<file path="config.mk">
export PLATFORM = ihp-sg13g2
export DESIGN_NAME = ring_route_arbiter
export DESIGN_NICKNAME = d
export VERILOG_FILES = /design/src/rtl/ring_route_pkg.sv /design/src/rtl/ring_route_arbiter_release_timer.sv /design/src/rtl/ring_route_arbiter.sv
export SDC_FILE = /design/constraint.sdc
export NUM_CORES = 1
export LEC_CHECK = 0
export BUFFER_PORTS_ARGS = -buffer_cell sg13g2_buf_4
export CORE_AREA = 25 25 144 194
export CTS_BUF_LIST = sg13g2_buf_4 sg13g2_buf_8
export CTS_CLUSTER_DIAMETER = 200
export DETAILED_ROUTE_END_ITERATION = 10
export DIE_AREA = 0 0 169 219
export PLACE_DENSITY = 0.86
export SLEW_MARGIN = 20
export SYNTH_ARGS = -nofsm -noshare
export SYNTH_HDL_FRONTEND = slang
export SYNTH_SLANG_ARGS = --single-unit
export TNS_END_PERCENT = 20
</file>
<file path="constraint.sdc">
create_clock -name i_clk -period 1.75 [get_ports i_clk]
set_input_delay 0.4375 -clock i_clk [delete_from_list [all_inputs] [get_ports i_clk]]
set_output_delay 0.4375 -clock i_clk [all_outputs]
set_load 0.01 [all_outputs]
</file>
<file path="src/rtl/ring_route_pkg.sv">
// Shared route indices, arbiter state type and the route conflict matrix
// for the ring route arbiter.
package ring_route_pkg;

  localparam int NUM_ROUTES = 8;

  localparam logic [2:0] ROUTE_A = 3'd0;
  localparam logic [2:0] ROUTE_B = 3'd1;
  localparam logic [2:0] ROUTE_C = 3'd2;
  localparam logic [2:0] ROUTE_D = 3'd3;
  localparam logic [2:0] ROUTE_E = 3'd4;
  localparam logic [2:0] ROUTE_F = 3'd5;
  localparam logic [2:0] ROUTE_G = 3'd6;
  localparam logic [2:0] ROUTE_H = 3'd7;

  typedef enum logic [1:0] {
    SCAN  = 2'd0,
    CHECK = 2'd1,
    LOCK  = 2'd2
  } arb_state_t;

  // Row j lists the routes that may never be set together with route j.
  // Conflicting pairs: A-H, B-D, C-F, E-G. Leftmost element is row H.
  localparam logic [7:0][7:0] CONFLICT_MAP = {
    8'h01,  // H: A
    8'h10,  // G: E
    8'h04,  // F: C
    8'h40,  // E: G
    8'h02,  // D: B
    8'h20,  // C: F
    8'h08,  // B: D
    8'h80   // A: H
  };

  function automatic logic any_conflict(input logic [7:0] grant);
    logic hit;
    hit = 1'b0;
    for (int j = 0; j < NUM_ROUTES; j++) begin
      if (grant[j] && |(CONFLICT_MAP[j] & grant)) hit = 1'b1;
    end
    return hit;
  endfunction

endpackage

</file>
<file path="src/rtl/ring_route_arbiter_release_timer.sv">
// Per-route busy flag: set on lock, held for RELEASE_CYCLES after the
// route is released, then cleared.
module route_release_timer #(
  parameter int RELEASE_CYCLES = 16
) (
  input  logic clk,
  input  logic rst,
  input  logic lock,
  input  logic start_hold,
  output logic busy
);

  localparam logic [7:0] HOLD = 8'(RELEASE_CYCLES);

  logic [7:0] count;

  // A nonzero count means release hold; busy with zero count means locked.
  always_ff @(posedge clk) begin
    if (rst) begin
      busy  <= 1'b0;
      count <= '0;
    end else if (lock) begin
      busy <= 1'b1;
    end else if (start_hold) begin
      count <= HOLD;
    end else if (count != '0) begin
      count <= count - 8'd1;
      if (count == 8'd1) busy <= 1'b0;
    end
  end

endmodule

</file>
<file path="src/rtl/ring_route_arbiter.sv">
// Round-robin interlocking route arbiter with release hold and conflict alarm.
// Optional per-route starvation watchdog under macro ROUTE_WDOG_EN.
module ring_route_arbiter
  import ring_route_pkg::*;
#(
  parameter int RELEASE_CYCLES = 16,
  parameter int WDOG_CYCLES    = 64
) (
  input  logic       i_clk,
  input  logic       i_rst,
  input  logic [7:0] i_req,
  output logic [7:0] o_grant,
  output logic [7:0] o_busy,
  output logic       o_conflict_err,
`ifdef ROUTE_WDOG_EN
  output logic [7:0] o_starve,
`endif
  output arb_state_t o_state
);

  arb_state_t state;
  logic [2:0] ptr;
  logic [2:0] idx;
  logic [7:0] grant;
  logic       conflict_err;
  logic [7:0] lock_vec;
  logic [7:0] start_hold;
  logic       pick_ok;
  logic [2:0] pick;
  logic [2:0] cand;

  // Walk downward so the candidate closest to ptr is the one left standing.
  always_comb begin
    pick_ok = 1'b0;
    pick    = ptr;
    cand    = '0;
    for (int k = 7; k >= 0; k--) begin
      cand = ptr + 3'(k);
      if (i_req[cand] && !o_busy[cand]) begin
        pick_ok = 1'b1;
        pick    = cand;
      end
    end
  end

  always_comb begin
    lock_vec = '0;
    if (state == LOCK) lock_vec[idx] = 1'b1;
    start_hold = grant & ~i_req;
  end

  always_ff @(posedge i_clk) begin
    if (i_rst) begin
      state        <= SCAN;
      ptr          <= '0;
      idx          <= '0;
      grant        <= '0;
      conflict_err <= 1'b0;
    end else begin
      grant <= grant & i_req;
      case (state)
        SCAN: begin
          if (pick_ok) begin
            idx   <= pick;
            state <= CHECK;
          end
        end
        // o_busy is registered, so a release this cycle cannot free a conflict yet.
        CHECK: begin
          if (!i_req[idx] || |(CONFLICT_MAP[idx] & o_busy)) begin
            ptr   <= idx + 3'd1;
            state <= SCAN;
          end else begin
            state <= LOCK;
          end
        end
        LOCK: begin
          grant[idx] <= 1'b1;
          ptr        <= idx + 3'd1;
          state      <= SCAN;
        end
        default: state <= SCAN;
      endcase
      if (any_conflict(grant)) conflict_err <= 1'b1;
    end
  end

  for (genvar r = 0; r < NUM_ROUTES; r++) begin : g_route
    route_release_timer #(
      .RELEASE_CYCLES(RELEASE_CYCLES)
    ) u_timer (
      .clk       (i_clk),
      .rst       (i_rst),
      .lock      (lock_vec[r]),
      .start_hold(start_hold[r]),
      .busy      (o_busy[r])
    );
  end

`ifdef ROUTE_WDOG_EN
  localparam int WW = $clog2(WDOG_CYCLES + 1);
  logic [WW-1:0] wait_cnt [NUM_ROUTES];
  logic [7:0]    starve;

  // Counts only while a request waits ungranted; cleared as the grant rises.
  always_ff @(posedge i_clk) begin
    for (int r = 0; r < NUM_ROUTES; r++) begin
      if (i_rst || !i_req[r] || grant[r] || lock_vec[r]) begin
        wait_cnt[r] <= '0;
        starve[r]   <= 1'b0;
      end else if (wait_cnt[r] != WW'(WDOG_CYCLES)) begin
        wait_cnt[r] <= wait_cnt[r] + WW'(1);
        if (wait_cnt[r] == WW'(WDOG_CYCLES - 1)) starve[r] <= 1'b1;
      end
    end
  end

  assign o_starve = starve;
`endif

  assign o_grant        = grant;
  assign o_conflict_err = conflict_err;
  assign o_state        = state;

endmodule

</file>
# Yosys cells after proc, flatten, opt, wreduce, memory -nomap -nowiden
# Memories as Yosys holds them, arrays and structs flattened. A register that Yosys moved wholly into a read port is not among the register bits.
# Index checks and enable logic that the tools add are counted.
# totals
regBits,89
mem_bits_ro,64
in_bits,10
word_cells,272
memories,1
# classes
add_sub_neg,16
order_cmp,10
eq_ne,20
muxes,115
n_bitwise,13
reduce_logical,76
# memory_table
memory,words,word_bits,read_ports,rd_ports_with_merged_regs,write_ports,line_no,text
(name not given),8,8,1,1,0,ring_route_arbiter.sv:70,if (!i_req[idx] || |(CONFLICT_MAP[idx] & o_busy)) begin
# op_table
op,n
two-way mux 8 bit,19
"== test 8 x 1 -> 1 bit, second input constant",8
nonzero test 8 bit,8
"subtractor 8 x 1 -> 8 bit, second input constant",8
two-way mux 1 bit,63
binary-select mux 1 bit (select 3 bit),17
nonzero test 2 bit,25
"< comparator 3 x 4 -> 1 bit, second input constant",9
two-way mux 3 bit,11
AND 8 bit,3
AND reduction 3 bit,8
"!= test 2 bit, second input constant",10
AND reduction 2 bit,10
logical AND 1 bit,13
"adder 3 bit, second input constant",4
logical NOT 1 bit,9
inverter 1 bit,8
inverter 8 bit,1
OR 8 bit,1
OR reduction 8 bit,1
"adder 3 x 1 -> 3 bit, second input constant",2
"adder 3 x 2 -> 3 bit, second input constant",2
case mux 3 bit (2 select lines),1
two-way mux 2 bit,2
7 further kinds,7

# Depth between registers and ports, before layout
# Gate-level depths: netlist of run 1.
# depth
word_depth,16
ltp_mapped,10
ltp_nobuf,8

# Modules after synthesis
# A second synthesis of run 1 with hierarchy kept.
# hier_totals
cells_unflattened,708
area_unflattened_um2,11116.4
# by_module_without_submodules
mod,instances,cells_per_inst,area_per_inst_um2,seq_area_each_um2
route_release_timer at g_route[0].u_timer ...,6,54,858.2,440.9
ring_route_arbiter,1,272,4156.4,1224.7
route_release_timer at g_route[6].u_timer ...,2,56,905.4,440.9

# Worst setup path before layout of run 1
# OpenSTA, ideal clock, no wires.
# synth_path
path_type,input to register
from,input i_req[3]
to,register with a tool-made name
setup_ps,139
arrival_time_ps,1693
required_time_ps,1611
path_slack_ps,-82
cell_stages,9
n_path_buf,1
path_cell_list,buf_4 > nand2b_1 > mux4_1 > mux2_2 > nor3_1 > or4_1 > nand4_1 > or3_1 > a221oi_1
# synth_rtl
element,line_no,text
from (decl),ring_route_arbiter.sv:11,"input logic [7:0] i_req,"

==> metrics.cfg, run 1 <==
[cells_and_area]
fill_cells = 967
num-nets-final = 976
layout-drive-gt1-share = 0.0909
n_antenna_cell = 0
seqCellArea_um2 = 4760
syn_to_final_growth_pct = 21.4
final_cell_count_no_fill = 979
multiInputGateArea_um2 = 5820

[power]
power.clock.fraction = 0.144
p_int_uw = 6140
switchingPower_uw = 2810
p_leak_uw = 0.466
seq_power_share = 0.465
ir_drop_mv = 6.20
cellPowerDensity_nw_per_um2 = 666
switching_share = 0.314
combPwrFrac = 0.391

[drt]
routed-wl-metal3_mm = 7.74
drtAntennaViolNets = 0
first_pass_iters = 5
vias = 6102
drt-initial-drc-count = 499
routedWlPerCell_um = 22.4
metal4_length_mm = 2.08
drt-metal2-wl_mm = 12.1
routed_via_density = 6.23
post-route-drc-count = 0
drt-total-wl_mm = 22.0

[worst_setup_path]
rr_worst_depth = 12
startpoint_type = primary input
critPathArrivalTime_ps = 1900
crit_fanout = 5
critical_path_class = primary input to flop
cp-end-kind = flop
required_ps = 1840

[sta]
drv_fanout = 1
rsz0062_at_grt = yes
hold_viol = 0
final_max_slew_viol_count = 0
fmax_mhz = 551
fin_hold_ws_ps = 277
finalSetupViolations = 7
worst_pin_slew_ps = 366
max-slew-margin-rel = 0.854
min_period_over_period = 1.04
tns_ps = -243
clock_skew_ps = 4.25
fin_crit_ps = 1820
setup_ws_ps = -65.3

[yosys]
avgSynthCellArea_um2 = 15.0
yosys_warnings = 1
synth_area_um2 = 11100
synth_cell_types = 35
synth.most_common_cell = nor2_1
synth_top_area_cell = dfrbpq_1
synth_commonest_cells = nor2_1 (111), dfrbpq_1 (97), a21oi_1 (72)
ys_top_cells_by_area = dfrbpq_1 (43%), nor2_1 (7.3%), a21oi_1 (5.9%)
synthCells = 739
ys_seq_area_frac = 0.430
synth-seq-cells = 97
yosysTopAreaCellShare = 0.430
synth_flop_cell = dfrbpq_1

[clock_network]
clkSinkCount = 97
cts_buffer_depth = 2
htreeDepth = 4
clk_pin_slew_ps = 30
insertion_delay_ps = 230
cts_inserted_buffers = 17
root_buffer = buf_8
cts_tree = done
hold_buffers = 0

[global_route]
grtUsagemetal3 = 0.0993
globalRoutemetal2Util = 0.227
grt_max_degree = 17
grt-ovfl-total = 0
busiest_layer = Metal2
antenna_found_initial = 0
grt.total_usage = 0.0797
grt_pass1_wl_mm = 34.8
grt_pass1_vias = 5624
global_route.usage.metal4 = 0.00799

[place]
dp_slack_ps = -368
placed_cells = 931
io_buffers = 28
place_congestion = 0.509
place.detailed.hpwl_mm = 17.3

[floorplan]
dieArea_um2 = 37000
taps = 0
die_y_um = 219
row_count = 44
start_util = 0.561
pin_count = 29
core_um2 = 19700
die_w_um = 169

[min_path]
hold_depth = 2
hp-class = flop to flop

[run]
drv_cap = 0

[outcome]
violations = fanout limit, setup timing
status = finished, violations left

## layer usage
| layer | vias up | part of all wire |
|---|---|---|
| Metal3 | 301 | 0.35 |
| Metal1 | 3098 | - |
| Metal5 | - | 0.00018 |
| Metal4 | 2 | 0.094 |
| Metal2 | 2701 | 0.55 |
## logic make-up (layout without fill, tap and decap cells)
kind of cell | count (synthesis) | in the layout | share of synthesized area
buf+inv | 76 | 220 | 0.0514
mux | 26 | 26 | 0.0699
compound gates | 195 | 195 | 0.178
simple gates | 334 | 334 | 0.257
flops | 97 | 97 | 0.430
xor+xnor | 10 | 10 | 0.0131
other cells | 1 | 97 | 0.000656
## power by group through the flow
| stage | Clock [µW] | Sequential [µW] | Combinational (µW) |
|---|---|---|---|
| final | 1290 | 4160 | 3500 |
| after global placement | 0 | 4160 | 3210 |
| after detailed placement | 0 | 4180 | 3290 |
| after floorplan | 0 | 4070 | 2650 |
| after global routing | 1400 | 4210 | 3870 |
| after CTS | 1320 | 4150 | 3380 |
## sequential cells by signal, summed over array words and instances (netlist names), named ones only
signal	flops
g_route.u_timer.busy	8
o_conflict_err	1
o_state	2
g_route.u_timer.count	64
idx	3
o_grant	8
ptr	3
## metrics by stage
stage	utilization	cell area, µm²	total power [µW]
floorplan	-	11800	6720
global placement	0.643	12700	7370
detailed placement	0.643	12700	7470
CTS	0.675	13300	8850
global route	0.681	13400	9480
finish	0.681	13400	8950
## worst max-delay path, stage by stage
cell and delay, ps:
buf_4 70, nand2b_1 140, mux4_1 240, mux2_2 150
o21ai_1 160, buf_1 120, a22oi_1 70, nand4_1 60
buf_4 110, buf_8 70, nand3_1 100, a221oi_1 160
## final cells by class
class                   instances  area share
flip-flops and latches         97       0.354
clock inverters                15     0.00608
clock buffers                  17      0.0299
repair buffers                168       0.116
multi-input cells             565       0.433
inverters                      20     0.00838
tie cells                      97      0.0524
## worst paths after layout
| path | slack, ps | endpoint | from |
|---|---|---|---|
| worst max-delay path | -70 | flop | i_req[3] |
| worst min-delay path | 280 | g_route[4].u_timer.count[7] | g_route[4].u_timer.count[7] |
| worst max register to register | -40 | flop | g_route[6].u_timer.busy |
| worst min register to register | 280 | g_route[4].u_timer.count[7] | g_route[4].u_timer.count[7] |
## cell usage in the layout (no fill, tap or decap), drive strengths merged, types with 8 or more instances in the layout
cell      n
buf     185
nor2    111
tiehi    97
dfrbpq   97
a21oi    73
o21ai    57
nand2    54
a22oi    37
nor3     36
inv      35
nand2b   32
nor2b    27
nand3    22
mux4     15
a221oi   14
a21o     14
nor4     12
nand4    11
mux2     11
and2      8
## repair_timing
| item | CTS | global route |
|---|---|---|
| endpoints found under the setup margin | 10 | 11 |
| pin swaps | 12 | 9 |
| resized for setup | 12 | 19 |
| setup buffers | 11 | 7 |
Power figures use the tool's default switching activity.
==> inputs of run 2 (changes only) <==
CELL_PAD_IN_SITES_DETAIL_PLACEMENT = 0   (was default)
CELL_PAD_IN_SITES_GLOBAL_PLACEMENT = 1   (was default)
CORE_AREA = 25 25 152 205   (was 25 25 144 194)
DIE_AREA = 0 0 177 230   (was 0 0 169 219)
PLACE_DENSITY = 0.89   (was 0.86)
clock period = 1.74 ns   (was 1.75 ns; I/O delays follow)
==> run 2 against run 1 <==
  * Non-clock buffer count up 18
  * The flow still finishes with violations (fanout limit, setup timing)
  * Via count rose by 1.5%
  * Die area is 10% higher
  * Routed wire length grew 6.0%
  * Clock skew increased by 1.8 ps
  * Total power is 0.83% higher
  * Combinational power about the same
  * Sequential power about the same
  * Utilization decreased by 7.6 points
  * Sequential share of layout area is 0.36 points lower
==> metrics.cfg, run 2 (synthesis results as in run 1) <==
[outcome]
status = finished, violations left
violations = fanout limit, setup timing

[drt]
drt-total-wl_mm = 23.3
drt-initial-drc-count = 444
routedWlPerCell_um = 23.4
first_pass_iters = 4
routed_via_density = 6.21
drtAntennaViolNets = 0
vias = 6194
post-route-drc-count = 0

[cells_and_area]
largest_reg_flops = 64
seqCellArea_um2 = 4760
num-nets-final = 994
layout_commonest_cell = buf_1
fill_cells = 1219
largest_register = g_route.u_timer.count
post-route-util = 0.605
final_cell_count_no_fill = 997
final_cell_area_um2 = 13600
layout-drive-gt1-share = 0.0913
syn_to_final_growth_pct = 22.8
n_antenna_cell = 0
multiInputGateArea_um2 = 5800
layout_common_cells = buf_1 (135), nor2_1 (110), tiehi (97)

[clock_network]
hold_buffers = 0
htreeDepth = 4
clk_pin_slew_ps = 30
cts_tree = done
cts_inserted_buffers = 17
insertion_delay_ps = 240
root_buffer = buf_8
cts_buffer_depth = 2
clkSinkCount = 97

[power]
finalPower_uw = 9020
cellPowerDensity_nw_per_um2 = 665
ir_drop_mv = 7.24
p_leak_uw = 0.619

[sta]
clock_skew_ps = 6.01
finalSetupViolations = 9
hold_viol = 0
drv_fanout = 1
rsz0062_at_grt = yes
fin_hold_ws_ps = 271
setup_ws_ps = -88.6
final_max_slew_viol_count = 0
min_period_over_period = 1.05
worst_pin_slew_ps = 387
fmax_mhz = 547
fin_crit_ps = 1830
max-slew-margin-rel = 0.846

[global_route]
antenna_found_initial = 0
grt.total_usage = 0.0787
grt_max_degree = 17
grt_pass1_vias = 5955
grt_pass1_wl_mm = 37.6
grt-ovfl-total = 0

[worst_setup_path]
critical_path_class = primary input to flop
rr_worst_depth = 8
reg2reg_slack_ps = -50
critPathArrivalTime_ps = 1910
r2r-start = ptr[0]
cp-end-kind = flop
required_ps = 1820
startpoint_type = primary input
crit_fanout = 6

[place]
place.detailed.hpwl_mm = 18.3
place_congestion = 0.552
placed_cells = 932
placed_cell_area_um2 = 12700
io_buffers = 28

[floorplan]
start_util = 0.493
pin_count = 29
taps = 0
die_y_um = 230
dieArea_um2 = 40700
core_um2 = 22400
die_w_um = 177
row_count = 47

[min_path]
hold_depth = 2
hold_end = g_route[7].u_timer.count[7]
hp-start = g_route[7].u_timer.count[7]
hp-class = flop to flop

[run]
drv_cap = 0

## run 2: changes by cell type in the layout (fill, tap and decap cells not counted), sizes merged
cell  previous run  this run
buf            185       203
## run 2: repair_timing
item / 4_1_cts / 5_1_grt
setup buffers: 26 / 7
pin swaps: 15 / 7
endpoints found under the setup margin: 10 / 11
resized for setup: 21 / 13
## run 2: layout make-up
class,instances,share of cell area
clock buffer,17,0.0295
clock inverter,15,0.00601
inverter,20,0.00815
multi-input combinational,565,0.427
sequential,97,0.351
tie,97,0.0519
timing repair buffer,186,0.127
## run 2: critical path, stage by stage
cell      delay [ps]
buf_4             70
nand2b_1          40
buf_4            110
mux4_1           230
mux2_1           150
buf_2             90
a22oi_1           70
a22oi_1          100
nand4_1          260
nand3b_1         190
a221oi_1         170
## run 2: through the flow
step / worst slack (ps) / setup TNS (ps)
2_1_floorplan: -55.3 / -272
3_3_place_gp: -270 / -2310
3_5_place_dp: -379 / -3360
4_1_cts: -21.7 / -44.3
5_1_grt: -126 / -969
6_report: -88.6 / -405
## run 2: routing by layer
layer   wire length [µm]  track usage  up-vias  part of all wire
Metal5                13            0        -           0.00056
Metal4              1760      0.00767        2             0.076
Metal3              8640        0.101      266              0.37
Metal2             12900        0.221     2800              0.55
Metal1                 -            -     3126                 -
## run 2: worst max-delay path by stage
stage | startpoint | to | slack (ps) | depth (start not counted)
floorplan | i_req[5] | flop | -60 | 9
global placement | i_req[2] | flop | -270 | 10
detailed placement | i_req[2] | flop | -380 | 9
CTS | i_req[5] | flop | -20 | 9
global route | ptr[0] | flop | -130 | 10
finish | i_req[4] | flop | -90 | 11
## run 2: power breakdown
| part | total, µW | switching (µW) | internal (µW) |
|---|---|---|---|
| combinational | 3510 | 1950 | 1570 |
| clock | 1320 | 581 | 738 |
| sequential | 4190 | 349 | 3840 |
| total | 9020 | 2880 | 6150 |
==> inputs of run 3 (changes only) <==
CORE_AREA = 25 25 175 178   (was 25 25 152 205)
DIE_AREA = 0 0 200 203   (was 0 0 177 230)
==> run 3 against run 2 <==
  * The run still ends with fanout limit, setup timing unresolved
  * Flip-flop and latch count is the same
  * Worst hold slack gained 2.4 ps
  * Count of clock-buffer cells in the layout is the same
  * Clock skew shrank 3.3 ps
  * Non-clock buffer count shrank 9
  * Routed wire length shrank 4.3%
  * Total power shrank 0.57%
  * Die area shrank 0.27%
  * Final cell count shrank 0.90%
  * First-iteration DRC count grew 11%
  * Sequential share of layout area is essentially flat
==> metrics.cfg, run 3 (synthesis results as in run 1) <==
[outcome]
status = finished, violations left
violations = fanout limit, setup timing

[clock_network]
cts_tree = done
cts_buffer_depth = 2
root_buffer = buf_8
clkSinkCount = 97
clk_pin_slew_ps = 30
cts_inserted_buffers = 17
htreeDepth = 4
insertion_delay_ps = 230

[sta]
final_max_slew_viol_count = 0
drv_fanout = 1
hold_viol = 0
clock_skew_ps = 2.71
finalSetupViolations = 9
fmax_mhz = 551
tns_ps = -411
rsz0062_at_grt = yes
setup_ws_ps = -76.0
min_period_over_period = 1.04
max-slew-margin-rel = 0.848
fin_crit_ps = 1820
worst_pin_slew_ps = 381

[worst_setup_path]
r2r-start = ptr[0]
required_ps = 1830
crit_fanout = 4
reg2reg_slack_ps = -30
startpoint_type = primary input
critPathArrivalTime_ps = 1900
rr_worst_depth = 12
critical_path_class = primary input to flop
cp-end-kind = flop

[place]
placed_cells = 934
io_buffers = 28
place_congestion = 0.490
dp_slack_ps = -394
place.detailed.hpwl_mm = 17.5

[global_route]
grt_pass1_vias = 5700
grt_max_degree = 17
grt_pass1_wl_mm = 35.6
antenna_found_initial = 0
grt-ovfl-total = 0
grt.total_usage = 0.0742

[run]
drv_cap = 0

[power]
combPwrFrac = 0.388
finalPower_uw = 8970
cellPowerDensity_nw_per_um2 = 661
ir_drop_mv = 13.7
p_int_uw = 6150
seq_power_share = 0.467
switching_share = 0.315
p_leak_uw = 0.633
power.clock.fraction = 0.145
switchingPower_uw = 2820

[drt]
first_pass_iters = 4
vias = 6072
drt-initial-drc-count = 493
post-route-drc-count = 0
drt-total-wl_mm = 22.3
routed_via_density = 6.15
drtAntennaViolNets = 0
routedWlPerCell_um = 22.5

[floorplan]
row_count = 40
die_w_um = 200
core_um2 = 22600
dieArea_um2 = 40600
start_util = 0.490
die_y_um = 203
taps = 0
pin_count = 29

[min_path]
hp-start = g_route[7].u_timer.count[7]
hold_depth = 2
hp-class = flop to flop
hold_end = g_route[7].u_timer.count[7]

[cells_and_area]
final_cell_count_no_fill = 988
fill_cells = 1208
multiInputGateArea_um2 = 5830
layout-drive-gt1-share = 0.0921
post-route-util = 0.602
layout_common_cells = buf_1 (131), nor2_1 (110), tiehi (97)
num-nets-final = 985
n_antenna_cell = 0
layout_commonest_cell = buf_1
largest_reg_flops = 64
largest_register = g_route.u_timer.count
syn_to_final_growth_pct = 22.8
seqCellArea_um2 = 4760

run 3: worst max-delay path by stage:
stage          startpoint    to  slack [ps]  depth (start not counted)
6_report         i_req[3]  flop         -80                         14
5_1_grt          i_req[3]  flop        -150                         13
4_1_cts          i_req[1]  flop         -30                         10
3_5_place_dp     i_req[6]  flop        -390                          9
3_3_place_gp     i_req[3]  flop        -270                         12
2_1_floorplan    i_req[5]  flop         -60                          9
run 3: area by class of cell:
| cell class | count | share of cell area |
|---|---|---|
| Multi-Input combinational cell | 565 | 0.430 |
| Sequential cell | 97 | 0.350 |
| Timing Repair Buffer | 177 | 0.124 |
| Tie cell | 97 | 0.0519 |
| Clock buffer | 17 | 0.0295 |
| Inverter | 20 | 0.00815 |
| Clock inverter | 15 | 0.00601 |
run 3: power groups by stage:
stage	Combinational [µW]	Clock [µW]	Sequential, µW
final	3490	1300	4190
after global routing	3880	1430	4240
after CTS	3390	1340	4180
after detailed placement	3300	0	4210
after global placement	3210	0	4180
after floorplan	2670	0	4090
run 3: metal layers:
metal | wire length [µm] | GRT usage | part of all wire
Metal4 | 1570 | 0.00248 | 0.070
Metal3 | 8990 | 0.109 | 0.40
Metal2 | 11700 | 0.194 | 0.53
Metal5 | 0 | 0 | 0
run 3: repair_timing:
action                                  CTS  global route
cloned                                    0             0
setup buffers                            16             6
endpoints found under the setup margin   10            11
gates resized for setup                  25            19
pin swaps                                14            12
hold buffers                              0             0
run 3: critical path, cell delays in order:
cell,delay [ps]
buf_8,60
buf_1,80
nor2b_2,100
mux4_1,220
buf_2,100
mux2_1,140
buf_1,90
o21ai_1,100
a221oi_1,90
buf_1,100
nand2_1,40
nand3b_1,90
buf_4,100
a221oi_1,150
run 3: metrics by stage:
step / hold slack, ps / cell area, µm²
floorplan: 248 / 11800
global placement: 261 / 12700
detailed placement: 265 / 12700
CTS: 276 / 13400
global route: 291 / 13600
finish: 274 / 13600
